--- src/rtl/axi_lite_write_master.sv ---
// AXI-Lite write-channel master.
// Local logic queues address/data commands in a small FIFO. The block issues
// them one at a time on AW/W, waits for the B handshake, and pulses done on
// completion or err when the optional per-transaction timeout expires.
module axi_lite_write_master #(
  parameter int ADDR_WIDTH     = 4,
  parameter int DATA_WIDTH     = 32,
  parameter int FIFO_DEPTH     = 4,
  parameter int TIMEOUT_CYCLES = 64
) (
  input  logic                          clk,
  input  logic                          rst_n,
  input  logic                          cmd_valid,
  output logic                          cmd_ready,
  input  logic [ADDR_WIDTH-1:0]         cmd_addr,
  input  logic [DATA_WIDTH-1:0]         cmd_data,
  output logic [ADDR_WIDTH-1:0]         awaddr,
  output logic                          awvalid,
  input  logic                          awready,
  output logic [DATA_WIDTH-1:0]         wdata,
  output logic                          wvalid,
  input  logic                          wready,
  input  logic                          bvalid,
  output logic                          bready,
  output logic                          busy,
  output logic                          done,
  output logic                          err,
  output logic [$clog2(FIFO_DEPTH):0]   fifo_count
);

  localparam int PTR_W = $clog2(FIFO_DEPTH);
  localparam int CNT_W = PTR_W + 1;
  localparam bit TO_EN = (TIMEOUT_CYCLES != 0);
  localparam logic [15:0] TO_LAST = 16'(TIMEOUT_CYCLES - 1);

  typedef enum logic [1:0] {
    IDLE,
    ADDR_DATA,
    RESP
  } state_t;

  state_t state, state_next;

  logic [ADDR_WIDTH-1:0] addr_mem [FIFO_DEPTH];
  logic [DATA_WIDTH-1:0] data_mem [FIFO_DEPTH];
  logic [PTR_W-1:0]      wr_ptr, rd_ptr;
  logic [CNT_W-1:0]      count;
  logic                  push, pop;

  logic        aw_sent, w_sent;
  logic        aw_sent_now, w_sent_now;
  logic [15:0] tmo_cnt;
  logic        b_hs, timeout_hit;

  logic [ADDR_WIDTH-1:0] awaddr_nxt;
  logic [DATA_WIDTH-1:0] wdata_nxt;
  logic        awvalid_nxt, wvalid_nxt, bready_nxt, done_nxt, err_nxt;
  logic        aw_sent_nxt, w_sent_nxt;
  logic [15:0] tmo_cnt_nxt;

  assign cmd_ready  = (count != CNT_W'(FIFO_DEPTH));
  assign push       = cmd_valid && cmd_ready;
  assign pop        = (state == IDLE) && (count != '0);
  assign fifo_count = count;
  assign busy       = (state != IDLE);

  // A channel counts as finished if it already handshook or handshakes now.
  assign aw_sent_now = aw_sent || (awvalid && awready);
  assign w_sent_now  = w_sent  || (wvalid && wready);
  assign b_hs        = bvalid && bready;

  // Timeout fires on the last allowed cycle unless the B handshake wins it.
  assign timeout_hit = TO_EN && (state != IDLE) && (tmo_cnt == TO_LAST) &&
                       !((state == RESP) && b_hs);

  // Command storage; entries need no reset because count guards every read.
  always_ff @(posedge clk) begin
    if (push) begin
      addr_mem[wr_ptr] <= cmd_addr;
      data_mem[wr_ptr] <= cmd_data;
    end
  end

  // FIFO pointers and occupancy; a simultaneous push and pop leaves count alone.
  always_ff @(posedge clk or negedge rst_n) begin
    if (!rst_n) begin
      wr_ptr <= '0;
      rd_ptr <= '0;
      count  <= '0;
    end else begin
      if (push) wr_ptr <= wr_ptr + PTR_W'(1);
      if (pop)  rd_ptr <= rd_ptr + PTR_W'(1);
      case ({push, pop})
        2'b10:   count <= count + CNT_W'(1);
        2'b01:   count <= count - CNT_W'(1);
        default: count <= count;
      endcase
    end
  end

  // State register.
  always_ff @(posedge clk or negedge rst_n) begin
    if (!rst_n) state <= IDLE;
    else        state <= state_next;
  end

  // Next-state selection.
  always_comb begin
    state_next = state;
    case (state)
      IDLE: begin
        if (pop) state_next = ADDR_DATA;
      end
      ADDR_DATA: begin
        if (timeout_hit)                     state_next = IDLE;
        else if (aw_sent_now && w_sent_now)  state_next = RESP;
      end
      RESP: begin
        if (b_hs || timeout_hit) state_next = IDLE;
      end
      default: state_next = IDLE;
    endcase
  end

  // Next values of the registered AXI outputs, status pulses and bookkeeping.
  always_comb begin
    awaddr_nxt  = awaddr;
    wdata_nxt   = wdata;
    awvalid_nxt = awvalid;
    wvalid_nxt  = wvalid;
    bready_nxt  = bready;
    done_nxt    = 1'b0;
    err_nxt     = 1'b0;
    aw_sent_nxt = aw_sent;
    w_sent_nxt  = w_sent;
    tmo_cnt_nxt = tmo_cnt;
    case (state)
      IDLE: begin
        if (pop) begin
          awaddr_nxt  = addr_mem[rd_ptr];
          wdata_nxt   = data_mem[rd_ptr];
          awvalid_nxt = 1'b1;
          wvalid_nxt  = 1'b1;
          aw_sent_nxt = 1'b0;
          w_sent_nxt  = 1'b0;
          tmo_cnt_nxt = '0;
        end
      end
      ADDR_DATA: begin
        tmo_cnt_nxt = tmo_cnt + 16'd1;
        aw_sent_nxt = aw_sent_now;
        w_sent_nxt  = w_sent_now;
        if (awvalid && awready) awvalid_nxt = 1'b0;
        if (wvalid && wready)   wvalid_nxt  = 1'b0;
        if (timeout_hit) begin
          awvalid_nxt = 1'b0;
          wvalid_nxt  = 1'b0;
          bready_nxt  = 1'b0;
          err_nxt     = 1'b1;
        end else if (aw_sent_now && w_sent_now) begin
          bready_nxt = 1'b1;
        end
      end
      RESP: begin
        tmo_cnt_nxt = tmo_cnt + 16'd1;
        if (b_hs) begin
          bready_nxt = 1'b0;
          done_nxt   = 1'b1;
        end else if (timeout_hit) begin
          bready_nxt = 1'b0;
          err_nxt    = 1'b1;
        end
      end
      default: ;
    endcase
  end

  // Output and bookkeeping registers; reset aborts any transaction silently.
  always_ff @(posedge clk or negedge rst_n) begin
    if (!rst_n) begin
      awaddr  <= '0;
      wdata   <= '0;
      awvalid <= 1'b0;
      wvalid  <= 1'b0;
      bready  <= 1'b0;
      done    <= 1'b0;
      err     <= 1'b0;
      aw_sent <= 1'b0;
      w_sent  <= 1'b0;
      tmo_cnt <= '0;
    end else begin
      awaddr  <= awaddr_nxt;
      wdata   <= wdata_nxt;
      awvalid <= awvalid_nxt;
      wvalid  <= wvalid_nxt;
      bready  <= bready_nxt;
      done    <= done_nxt;
      err     <= err_nxt;
      aw_sent <= aw_sent_nxt;
      w_sent  <= w_sent_nxt;
      tmo_cnt <= tmo_cnt_nxt;
    end
  end

endmodule
--- config.mk ---
export PLATFORM = asap7
export DESIGN_NAME = axi_lite_write_master
export DESIGN_NICKNAME = d
export VERILOG_FILES = /design/src/rtl/axi_lite_write_master.sv
export SDC_FILE = /design/constraint.sdc
export NUM_CORES = 1
export LEC_CHECK = 0
export BUFFER_PORTS_ARGS = -buffer_cell BUFx4_ASAP7_75t_R
export CAP_MARGIN = 20
export CELL_PAD_IN_SITES_DETAIL_PLACEMENT = 2
export CELL_PAD_IN_SITES_GLOBAL_PLACEMENT = 2
export CORE_MARGIN = 1
export CORE_UTILIZATION = 35
export CORNER = TC
export DETAILED_ROUTE_END_ITERATION = 10
export GPL_TIMING_DRIVEN = 0
export MAX_ROUTING_LAYER = M5
export PLACE_DENSITY = 0.73
export SLEW_MARGIN = 20
export SYNTH_ARGS = -nofsm -noshare
export SYNTH_HDL_FRONTEND = slang
export SYNTH_SLANG_ARGS = --single-unit
--- constraint.sdc ---
# times in ps, capacitances in fF
create_clock -name clk -period 470 [get_ports clk]
set_clock_uncertainty 10 [all_clocks]
set_input_delay 94 -clock clk [delete_from_list [all_inputs] [get_ports clk]]
set_output_delay 94 -clock clk [all_outputs]
set_load 5 [all_outputs]
==> summary.md, run 1 <==
| Metric | Value |
|---|---|
| Final slew viol count | `0` |
| DIE WIDTH | `21.8 um` |
| Post-route minimum period | `377 ps` |
| Die Y-Extent | `21.8 um` |
| Endpoints failing setup | `0` |
| Critical path fanouts, max | `9` |
| Critical path endpoint category | `primary output` |
| Area fraction of the dominant cell type after synthesis | `between 30% and 40%` |
| Worst min-delay path class | `in -> reg` |
| # IOs | `between 80 and 90` |
| Crit share post-route | `80.2%` |
| Clk sinks | `between 200 and 250` |
| Worst endpoint required time | `around 370 ps` |
| Nets | `1,223` |
| FMAX | `2.65 GHz` |
| Row cnt | `73` |
| Cell variety after synth | `30` |
| Clk buf depth | `3` |
| Crit path cell chain | `BUFx3 -> NAND2x1 -> BUFx4` |
| Worst setup path class | `reg -> out` |
| Most numerous cell in the Yosys netlist | `AO21x1` |
| Core area | `~390 um2` |
| Synth Flop Type | `DFFHQNx1` |
| Worst R2R Setup Slack | `124 ps` |
| Synth area leaders | `DFFHQNx1, DFFASRHQNx1, AO21x1` |
| Worst-Skew Late Latency | `102 ps` |
| Post-DP HPWL | `2410 um` |
| Post-place setup slack | `128 ps` |
| Worst Tran Pin Value | `209 ps` |
| Wire length per cell | `2.62 um` |
| Hold_sp | `bvalid` |
| Hold Crit Depth | `2` |
| Yosys reg bits | `roughly 210` |
| Synth Warn # | `1` |
| Critical Path Slowest Stage Cell | `DFFASRHQNx1` |
| Gpl congestion | `0.585` |
| Die Area | `between 400 and 500 um2` |
| Maxcap violations | `0` |
| Vias per cell | `between 7 and 8` |
| Syn Area/Cell | `0.137 um2` |
| DRC | `0` |
| Postcts setup bufs | `0` |
| Ys async rst share | `32.1%` |
| CTS HTree Levels | `1` |
| CP Launch Type | `flip-flop` |
| GRT Total Usage | `11.7%` |
| DR pass1 iterations | `4` |
| Crit-path max cell delay | `56 ps` |
| Seq/Total Area, Yosys | `about half` |
| Pleak | `approximately 0.12 uW` |
| Diodes inserted | `0` |
| R2R depth | `5` |
| Post-CTS sizing | `0` |
| First-pass GRT wire length | `5330 um` |
| Most frequent cells after synthesis | `AO21x1, NOR2x1, DFFHQNx1, INVx1, DFFASRHQNx1` |
| Initial Utilization | `35.2%` |
| Fraction of layout cells with a size suffix above 1 | `~25%` |
| Mapped Cells | `998` |
| Outcome | `finished clean` |
| Slew margin rel. | `34.6%` |
| TritonCTS clock tree | `done` |
| RSZ-0062 raised after global routing | `false` |
| VDD IR max | `about 4.7 mV` |
| Buffers on Ports | `87` |
| Final setup margin | `~93 ps` |
| Clk pin slew, worst setup/hold paths | `~16 ps` |
| Worst r2r src | `tmo_cnt[0]` |
| Biggest area consumer among synthesized cells | `DFFHQNx1` |
| Total grt overflow | `0` |
| Cts hold-fix bufs | `0` |
| Hold Violations, Final | `0` |
| Worst hold path endpoint | `done` |
| Clk root buf | `BUFx4` |
| Largest net degree at the start of global routing | `approximately 70` |
| CTS Buf Count | `27` |
| Area growth syn-to-layout | `16.5%` |
| Initial drt markers | `152` |
| PwrDens | `19,400 nW/um2` |
| Vias in the first global route | `9,366` |
| Post-Syn Area | `137 um2` |
| Routed Antenna Nets | `0` |
| Crit path DAT | `273 ps` |
| Reg-to-reg endpoint | `tmo_cnt[15]` |
| Final wirelength | `3530 um` |
| Total number of vias | `~9,500` |
| Setup_tns | `0 ps` |
-- registers in the layout (all words and copies together) (netlist names), 2 cells and up --
signal and flops:
addr_mem 16, data_mem 128, tmo_cnt 16, wr_ptr 2
state 2, awaddr 4, wdata 32, rd_ptr 2
fifo_count 3
-- power by group --
| part | total (uW) | switching [uW] | internal, uW |
|---|---|---|---|
| combinational | 1490 | 786 | 700 |
| sequential | 1170 | 187 | 978 |
| clock | 442 | 199 | 243 |
| total | 3090 | 1170 | 1920 |
-- cell type report --
class / count / area [um2]
timing repair buffer: 87 / 8.88
clock inverter: 3 / 0.233
multi-input combinational: 632 / 60.6
inverter: 85 / 3.72
fill: 2363 / 230
tap: 146 / 4.26
clock buffer: 47 / 6.36
buffer: 68 / 5.00
sequential: 212 / 67.8
tie: 68 / 2.97
-- cell usage in the layout (no fill, tap or decap), types with 3 or more instances in the layout --
cell	synthesis	final
DFFHQNx1	144	144
OR2x2	5	5
NOR2x1	156	156
AO32x1	3	3
OR3x1	10	10
AND4x1	30	30
DFFASRHQNx1	68	68
OA211x2	24	24
AO221x1	22	22
OA21x2	13	13
TIEHIx1	1	68
AOI21x1	40	40
NAND2x1	62	62
AND3x1	9	9
AO21x1	179	179
BUFx3	3	3
XNOR2x2	7	7
BUFx4f	0	9
AND2x2	47	47
BUFx8	0	24
BUFx2	65	76
INVx1	85	86
BUFx4	0	90
OAI21x1	12	12
-- critical path: cells and delay by family, from the launching register on --
kind | cells | cell delay (ps)
buffers and inverters | 2 | 76
AND/OR/NAND/NOR | 1 | 38
flip-flops | 1 | 56
-- worst max path at each step --
stage,end,start,cells after the start,slack [ps]
3_5_place_dp,tmo_cnt[15],tmo_cnt[0],5,128
6_report,busy,state[1],3,93
4_1_cts,busy,state[1],3,88
3_3_place_gp,data_mem[3][13],cmd_valid,7,130
5_1_grt,busy,state[1],3,78
2_1_floorplan,tmo_cnt[15],tmo_cnt[0],5,146
-- cells by family after synthesis --
| logic type | after synthesis | share of synthesized area (%) |
|---|---|---|
| buf+inv | 153 | 6.36 |
| compound gates | 296 | 21.8 |
| xor+xnor | 8 | 0.936 |
| flops | 212 | 49.4 |
| other cells | 1 | 0.0319 |
| simple gates | 328 | 21.5 |
-- per-layer routing --
metal	up-vias	track usage [%]	wire length [um]
M1	3624	-	-
M2	5473	21.0	1510
M3	306	18.7	1730
M4	87	2.12	188
M5	0	1.73	100
M6	0	-	0
M7	-	-	0
-- metrics by stage --
stage | instance area, um2 | utilization (%) | total power (uW) | hold WS, ps | instances
global route | 160 | 41.0 | 3210 | 0.395 | 1348
global placement | 153 | 39.3 | 2660 | 48.1 | 1298
CTS | 160 | 41.0 | 3110 | 4.60 | 1348
floorplan | 140 | - | 2360 | 46.0 | 1065
finish | 160 | 41.0 | 3090 | 8.19 | 1348
detailed placement | 153 | 39.3 | 2680 | 48.7 | 1298
Power figures use the tool's default switching activity.
==> run 2: changes to the inputs <==
--- a/config.mk
+++ b/config.mk
@@ -5,6 +5,7 @@
 export SDC_FILE = /design/constraint.sdc
 export NUM_CORES = 1
 export LEC_CHECK = 0
+export ABC_AREA = 1
 export BUFFER_PORTS_ARGS = -buffer_cell BUFx4_ASAP7_75t_R
 export CAP_MARGIN = 20
 export CELL_PAD_IN_SITES_DETAIL_PLACEMENT = 2
@@ -15,7 +16,7 @@
 export DETAILED_ROUTE_END_ITERATION = 10
 export GPL_TIMING_DRIVEN = 0
 export MAX_ROUTING_LAYER = M5
-export PLACE_DENSITY = 0.73
+export PLACE_DENSITY = 0.77
 export SLEW_MARGIN = 20
 export SYNTH_ARGS = -nofsm -noshare
 export SYNTH_HDL_FRONTEND = slang
==> constraint.sdc (replaced) <==
# times in ps, capacitances in fF
create_clock -name clk -period 322 [get_ports clk]
set_clock_uncertainty 10 [all_clocks]
set_input_delay 64.4 -clock clk [delete_from_list [all_inputs] [get_ports clk]]
set_output_delay 64.4 -clock clk [all_outputs]
set_load 5 [all_outputs]
==> run 2 against run 1 <==
  * Final cell count increased by 11%
  * Design area increased by 6.8%
  * Routed wire length decreased by 0.14%
  * Synthesized area increased by 3.8%
  * Critical path depth unchanged
  * Core utilization increased by 1.5 points
  * Via count increased by 4.8%
  * Register-to-register slack got worse by 110 ps
  * Global-route usage decreased by 0.33 points
  * Clock power increased by 43%
  * Sequential share of layout area decreased by 2.7 points
  * Critical path type unchanged
  * Critical endpoint is now cmd_ready
  * Largest cell class unchanged
  * Highest routed layer unchanged
==> summary.md, run 2 <==
| Metric | Value |
|---|---|
| DRC | `0 (unchanged)` |
| Dpl cells | `1,382 (was 1,298)` |
| Crit path DAT | `241 ps (was 273 ps)` |
| Final Instance Count excl. Fillers | `1,503 (was 1,348)` |
| # IOs | `88 (unchanged)` |
| Gpl congestion | `0.573 (was 0.585)` |
| Initial Utilization | `35.5% (was 35.2%)` |
| Area growth syn-to-layout | `19.9% (was 16.5%)` |
| Vias per cell | `6.61 (was 7.04)` |
| DIE WIDTH | `22.2 um (was 21.8 um)` |
| Final setup margin | `6.98 ps (was 93.0 ps)` |
| Most numerous cell in the Yosys netlist | `INVx1 (was AO21x1)` |
| Fraction of layout cells with a size suffix above 1 | `33.9% (was 25.4%)` |
| Endpoints failing setup | `0 (unchanged)` |
| Routed Antenna Nets | `0 (unchanged)` |
| Buffers on Ports | `87 (unchanged)` |
| FMAX | `3.17 GHz` |
| RSZ-0062 raised after global routing | `true (was false)` |
| Cell variety after synth | `33 (was 30)` |
| Die Y-Extent | `22.2 um (was 21.8 um)` |
| Synth Flop Type | `DFFHQNx1 (unchanged)` |
| Diodes inserted | `0 (unchanged)` |
| Worst setup path class | `reg -> out (unchanged)` |
| Combinational power share | `50.1% (was 48.0%)` |
| Post-place setup slack | `-13.3 ps (was 128 ps)` |
| Most frequent cells after synthesis | `INVx1, OA21x2, DFFHQNx1, NAND2x1, NOR2x1 (was AO21x1, NOR2x1, DFFHQNx1, INVx1, DFFASRHQNx1)` |
| Mapped Cells | `1,080 (was 998)` |
| Clk sinks | `212 (unchanged)` |
| Net Sw Frac | `36.8% (was 37.9%)` |
| Worst Tran Pin Value | `217 ps (was 209 ps)` |
| Worst r2r src | `state[1] (was tmo_cnt[0])` |
| CTS HTree Levels | `1 (unchanged)` |
| Clk root buf | `BUFx4 (unchanged)` |
| Hold Violations, Final | `0 (unchanged)` |
| Synth Warn # | `1 (unchanged)` |
| Slew margin rel. | `32.1% (was 34.6%)` |
| Outcome | `finished clean (unchanged)` |
| DR pass1 iterations | `4 (unchanged)` |
| Crit share post-route | `97.8%` |
| WL M4 | `177 um (was 188 um)` |
| Seq/Total Area, Yosys | `47.6% (was 49.4%)` |
| Row cnt | `74 (was 73)` |
| Core area | `401 um2 (was 390 um2)` |
| Nets | `1,377 (was 1,223)` |
| CTS Buf Count | `27 (unchanged)` |
| Max FFs per register | `128 (unchanged)` |
| Sw Pwr | `1610 uW (was 1170 uW)` |
| Critical path endpoint category | `primary output (unchanged)` |
| Area fraction of the dominant cell type after synthesis | `29.5% (was 30.6%)` |
| Final wirelength | `3530 um (about the same)` |
| M2 WL | `1520 um (was 1510 um)` |
| Clk buf depth | `3 (unchanged)` |
| Total number of vias | `9,942 (was 9,490)` |
| CP Launch Point | `fifo_count[1] (was state[1])` |
| Wire length per cell | `2.35 um (was 2.62 um)` |
| Hold_sp | `cmd_data[20] (was bvalid)` |
| Ys async rst share | `32.1% (unchanged)` |
| M3 Routed Length | `1750 um (was 1730 um)` |
| Top reg by flops | `data_mem (unchanged)` |
| VDD IR max | `5.98 mV (was 4.69 mV)` |
| Pint | `2760 uW (was 1920 uW)` |
| Initial drt markers | `206 (was 152)` |
| Clock share of power | `14.5% (was 14.3%)` |
| Total grt overflow | `0 (unchanged)` |
| Most common cell after layout, fill and taps aside | `INVx1 (was AO21x1)` |
| Biggest regs | `data_mem: 128 flops, wdata: 32 flops (unchanged)` |
| Maxcap violations | `0 (unchanged)` |
| GRT Total Usage | `11.3% (was 11.7%)` |
| TritonCTS clock tree | `done (unchanged)` |
| Final slew viol count | `0 (unchanged)` |
| Syn Area/Cell | `0.132 um2 (was 0.137 um2)` |
| Register share of total power | `35.4% (was 37.7%)` |
| CP Launch Type | `flip-flop (unchanged)` |
| Critical path fanouts, max | `4 (was 9)` |
| Largest net degree at the start of global routing | `69 (unchanged)` |
| First-pass GRT wire length | `5360 um (was 5330 um)` |
| Die Area | `491 um2 (was 475 um2)` |
| Worst endpoint required time | `248 ps (was 366 ps)` |
| Biggest area consumer among synthesized cells | `DFFHQNx1 (unchanged)` |
| Yosys reg bits | `212 (unchanged)` |
| Post-Syn Area | `142 um2 (was 137 um2)` |
| Synth area leaders | `DFFHQNx1, DFFASRHQNx1, OA21x2 (was DFFHQNx1, DFFASRHQNx1, AO21x1)` |
| Pleak | `0.135 uW (was 0.119 uW)` |
| Worst min-delay path class | `in -> reg (unchanged)` |
| Post-route minimum period | `315 ps` |
| PwrDens | `25,600 nW/um2 (was 19,400 nW/um2)` |
| Worst-Skew Late Latency | `98 ps (was 102 ps)` |
| Post-DP HPWL | `2430 um (was 2410 um)` |
| Vias in the first global route | `9,764 (was 9,366)` |
| Clk pin slew, worst setup/hold paths | `15 ps (was 16 ps)` |
| Most frequent cells in the layout | `INVx1, OA21x2, DFFHQNx1, NAND2x1, NOR2x1 (was AO21x1, NOR2x1, DFFHQNx1, BUFx4, INVx1)` |
[run 2: timing repair]
item | CTS | global route
hold endpoints to repair | 132 | 39
setup endpoints to repair | 32 | 55
pin swaps | 1 | 4
gates resized for setup | 6 | 6
hold buffers | 40 | 24
setup buffers | 6 | 2
[run 2: cells by family (layout without fill, tap and decap cells)]
group	after synthesis	after routing	synth area share [%]
AO/OA/AOI/OAI	330	330	23.4
XOR/XNOR	7	7	0.789
buffers and inverters	223	431	8.75
flip-flops	212	212	47.6
other	1	68	0.0307
AND/OR/NAND/NOR	307	307	19.4
[run 2: power groups by stage]
| stage | clock (uW) | combinational [uW] | sequential, uW |
|---|---|---|---|
| after floorplan | 0 | 1740 | 1550 |
| after global placement | 0 | 2130 | 1570 |
| after detailed placement | 0 | 2150 | 1580 |
| after CTS | 643 | 2200 | 1550 |
| after global routing | 670 | 2300 | 1570 |
| final | 633 | 2190 | 1550 |
[run 2: worst paths after layout]
kind                                   endpoint  depth (start not counted)  slack (ps)
worst max-delay path                  cmd_ready                          3           7
worst min-delay path            data_mem[3][20]                          3           7
worst max register to register      tmo_cnt[12]                          9          12
worst min register to register          awvalid                          1          46
max in group asynchronous                wvalid                          3         224
min in group asynchronous             wdata[19]                          3          15
[run 2: per-layer routing]
| layer | part of all wire [%] | track usage [%] | up-vias |
|---|---|---|---|
| M6 | 0 | - | 0 |
| M4 | 5.0 | 1.52 | 85 |
| M5 | 2.6 | 1.48 | 0 |
| M2 | 43 | 20.6 | 5659 |
| M1 | - | - | 3878 |
| M3 | 49 | 18.5 | 320 |
| M7 | 0 | - | - |
[run 2: stage by stage]
stage                     hold slack (ps)  TNS, ps  util (%)  total power [uW]  instance area, um2
after detailed placement             47.2     -110      39.5              3730                 158
final                                6.88        0      42.5              4370                 171
after global placement               47.0    -70.6      39.5              3700                 158
after floorplan                      33.2        0         -              3300                 145
after global routing                0.218    -6.99      42.5              4540                 171
after CTS                           0.905    -12.8      42.0              4390                 169
[run 2: final cells by class]
class                      instances  area, um2
multi-input combinational        644       62.3
inverter                         165       7.29
timing repair buffer             159       14.3
buffer                            58       5.29
fill                            2527        231
clock buffer                      47       6.31
sequential                       212       67.8
tie                               68       2.97
clock inverter                     2      0.117
tap                              148       4.32
[run 2: worst max-delay path, stage by stage (launching register included)]
cell and delay, ps:
DFFASRHQNx1 74, AND2x4 30, NAND2x2 14, BUFx6f 23
==> run 3: changes to the inputs <==
--- a/config.mk
+++ b/config.mk
@@ -17,7 +17,7 @@
 export GPL_TIMING_DRIVEN = 0
 export MAX_ROUTING_LAYER = M5
 export PLACE_DENSITY = 0.77
-export SLEW_MARGIN = 20
+export SLEW_MARGIN = 5
 export SYNTH_ARGS = -nofsm -noshare
 export SYNTH_HDL_FRONTEND = slang
 export SYNTH_SLANG_ARGS = --single-unit
==> constraint.sdc (replaced) <==
# times in ps, capacitances in fF
create_clock -name clk -period 322 [get_ports clk]
set_clock_uncertainty 10 [all_clocks]
set_input_delay 16.1 -clock clk [delete_from_list [all_inputs] [get_ports clk]]
set_output_delay 16.1 -clock clk [all_outputs]
set_load 5 [all_outputs]
==> run 3 against run 2 <==
  * Critical endpoint is now data_mem[3][1]
  * Highest routed layer unchanged
  * Register-to-register slack got worse by 5 ps
  * Routed wire length rose by 6.1%
  * Clock power barely moved
  * Critical path type is now reg -> reg
  * Combinational power rose by 2%
  * Final cell count rose by 6.5%
  * Design area rose by 4.2%
  * Clock-buffer cell count did not move
  * Non-clock buffer count rose by 98
  * Core utilization rose by 1.8 points
  * Flip-flop and latch count did not move
  * Total power rose by 0.81%
==> summary.md, run 3 (synthesized netlist as in run 2, its figures left out) <==
| Metric | Value |
|---|---|
| Outcome | `finished clean (unchanged)` |
| Crit path DAT | `387 ps (was 241 ps)` |
| # IOs | `88 (unchanged)` |
| Initial Utilization | `35.5% (unchanged)` |
| Biggest regs | `data_mem: 128 flops, wdata: 32 flops (unchanged)` |
| Row cnt | `74 (unchanged)` |
| CP Launch Type | `flip-flop (unchanged)` |
| Worst Tran Pin Value | `147 ps (was 217 ps)` |
| Final wirelength | `3740 um (was 3530 um)` |
| Combinational power share | `50.6% (was 50.1%)` |
| RSZ-0062 raised after global routing | `true (unchanged)` |
| M3 Routed Length | `1910 um (was 1750 um)` |
| First-pass GRT wire length | `5700 um (was 5360 um)` |
| GRT Total Usage | `12.0% (was 11.3%)` |
| Total number of vias | `10,400 (was 9,942)` |
| CTS HTree Levels | `1 (unchanged)` |
| Pint | `2780 uW (was 2760 uW)` |
| PwrDens | `24,800 nW/um2 (was 25,600 nW/um2)` |
| Post-route minimum period | `315 ps (about the same)` |
| M2 WL | `1560 um (was 1520 um)` |
| Diodes inserted | `0 (unchanged)` |
| Worst setup path class | `reg -> reg (was reg -> out)` |
| Worst min-delay path class | `in -> reg (unchanged)` |
| Highest metal used | `M5 (unchanged)` |
| Most common cell after layout, fill and taps aside | `BUFx2 (was INVx1)` |
| Fraction of layout cells with a size suffix above 1 | `38.3% (was 33.9%)` |
| Fin area | `178 um2 (was 171 um2)` |
| Wire length per cell | `2.34 um (was 2.35 um)` |
| Most frequent cells in the layout | `BUFx2, INVx1, OA21x2, DFFHQNx1, NAND2x1 (was INVx1, OA21x2, DFFHQNx1, NAND2x1, NOR2x1)` |
| Setup_tns | `0 ps (unchanged)` |
| CTS Buf Count | `27 (unchanged)` |
| Total grt overflow | `0 (unchanged)` |
| Worst-Skew Late Latency | `98 ps (about the same)` |
| DR pass1 iterations | `3 (was 4)` |
| DIE WIDTH | `22.2 um (unchanged)` |
| Slew margin rel. | `54.1% (was 32.1%)` |
| Die Area | `491 um2 (unchanged)` |
| Max FFs per register | `128 (unchanged)` |
| Die Y-Extent | `22.2 um (unchanged)` |
| FMAX | `3.18 GHz (was 3.17 GHz)` |
| Nets | `1,475 (was 1,377)` |
| Area growth syn-to-layout | `24.9% (was 19.9%)` |
| DRC | `0 (unchanged)` |
| Pleak | `0.141 uW (was 0.135 uW)` |
| Top reg by flops | `data_mem (unchanged)` |
| Clk root buf | `BUFx4 (unchanged)` |
| Vias per cell | `6.51 (was 6.61)` |
| Gpl congestion | `0.573 (unchanged)` |
| Min Hold Slack | `4.91 ps (was 6.88 ps)` |
| Crit share post-route | `97.8% (about the same)` |
| TritonCTS clock tree | `done (unchanged)` |
| VDD IR max | `5.87 mV (was 5.98 mV)` |
| Register share of total power | `35.1% (was 35.4%)` |
| Post-DP HPWL | `2430 um (unchanged)` |
| Routed Antenna Nets | `0 (unchanged)` |
| Clk buf depth | `3 (unchanged)` |
| Core area | `401 um2 (unchanged)` |
| WL M4 | `182 um (was 177 um)` |
| Worst endpoint required time | `395 ps (was 248 ps)` |
| Clk sinks | `212 (unchanged)` |
| Area after DPL | `158 um2 (unchanged)` |
| Critical path fanouts, max | `10 (was 4)` |
| Maxcap violations | `0 (unchanged)` |
| Critical path endpoint category | `flip-flop (was primary output)` |
| Total Power | `4410 uW (was 4370 uW)` |
| Vias in the first global route | `10,400 (was 9,764)` |
| Initial drt markers | `185 (was 206)` |
| Buffers on Ports | `87 (unchanged)` |
| Final slew viol count | `0 (unchanged)` |
| Net Sw Frac | `37.0% (was 36.8%)` |
| Largest net degree at the start of global routing | `66 (was 69)` |
| Clk pin slew, worst setup/hold paths | `16 ps (was 15 ps)` |
| Sw Pwr | `1630 uW (was 1610 uW)` |
| Endpoints failing setup | `0 (unchanged)` |
| Hold Violations, Final | `0 (unchanged)` |
| Clock share of power | `14.4% (was 14.5%)` |
## run 3: cell types whose count changed in the layout (fill, tap and decap cells not counted), sizes merged
cell | before | now
BUF | 264 | 362
## run 3: worst paths after layout
kind | slack, ps | startpoint | cells past startpoint | end
setup / recovery | 7 | fifo_count[1] | 8 | data_mem[3][1]
setup reg to reg | 7 | fifo_count[1] | 8 | data_mem[3][1]
max in group asynchronous | 218 | rst_n | 8 | wdata[20]
hold / removal | 5 | cmd_addr[3] | 6 | addr_mem[2][3]
hold reg to reg | 47 | bready | 1 | bready
min in group asynchronous | 18 | rst_n | 7 | wdata[13]
## run 3: final cells by class
type / instances / area, um2
fill: 2594 / 224
clock buffer: 47 / 6.31
buffer: 58 / 5.34
multi-input combinational: 644 / 62.3
tap: 148 / 4.32
tie: 68 / 2.97
timing repair buffer: 257 / 21.4
sequential: 212 / 67.8
clock inverter: 2 / 0.117
inverter: 165 / 7.29
## run 3: metrics by stage
step	setup WS, ps	util (%)	cells
after global placement	-12.3	39.5	1382
after floorplan	25.5	-	1147
after CTS	-2.59	44.2	1598
final	7.08	44.3	1601
after global routing	-3.87	44.3	1601
after detailed placement	-13.3	39.5	1382
## run 3: metal layers
| metal | up-vias | track usage [%] |
|---|---|---|
| M1 | 4074 | - |
| M2 | 5940 | 21.1 |
| M3 | 326 | 20.3 |
| M4 | 85 | 1.68 |
| M5 | 0 | 1.50 |
| M6 | 0 | - |
| M7 | - | - |
## run 3: power by group through the flow
stage                     combinational [uW]  sequential, uW  clock [uW]
after CTS                               2220            1550         643
after detailed placement                2150            1580           0
after global routing                    2340            1560         670
after global placement                  2130            1570           0
final                                   2230            1540         633
after floorplan                         1740            1550           0
## run 3: critical path, stage by stage, from the launching register on
cell and delay, ps:
DFFASRHQNx1 67, BUFx3 25, AND2x4 19, NAND2x2 10, NAND2x2 23, NOR2x2 26
NAND2x2 31, BUFx2 45, OA21x2 31
## run 3: timing repair
| item | in CTS | in global routing |
|---|---|---|
| setup endpoints to repair | 30 | 73 |
| hold buffers | 164 | 1 |
| hold endpoints to repair | 226 | 3 |
| pin swaps | 0 | 1 |
| setup buffers | 3 | 2 |
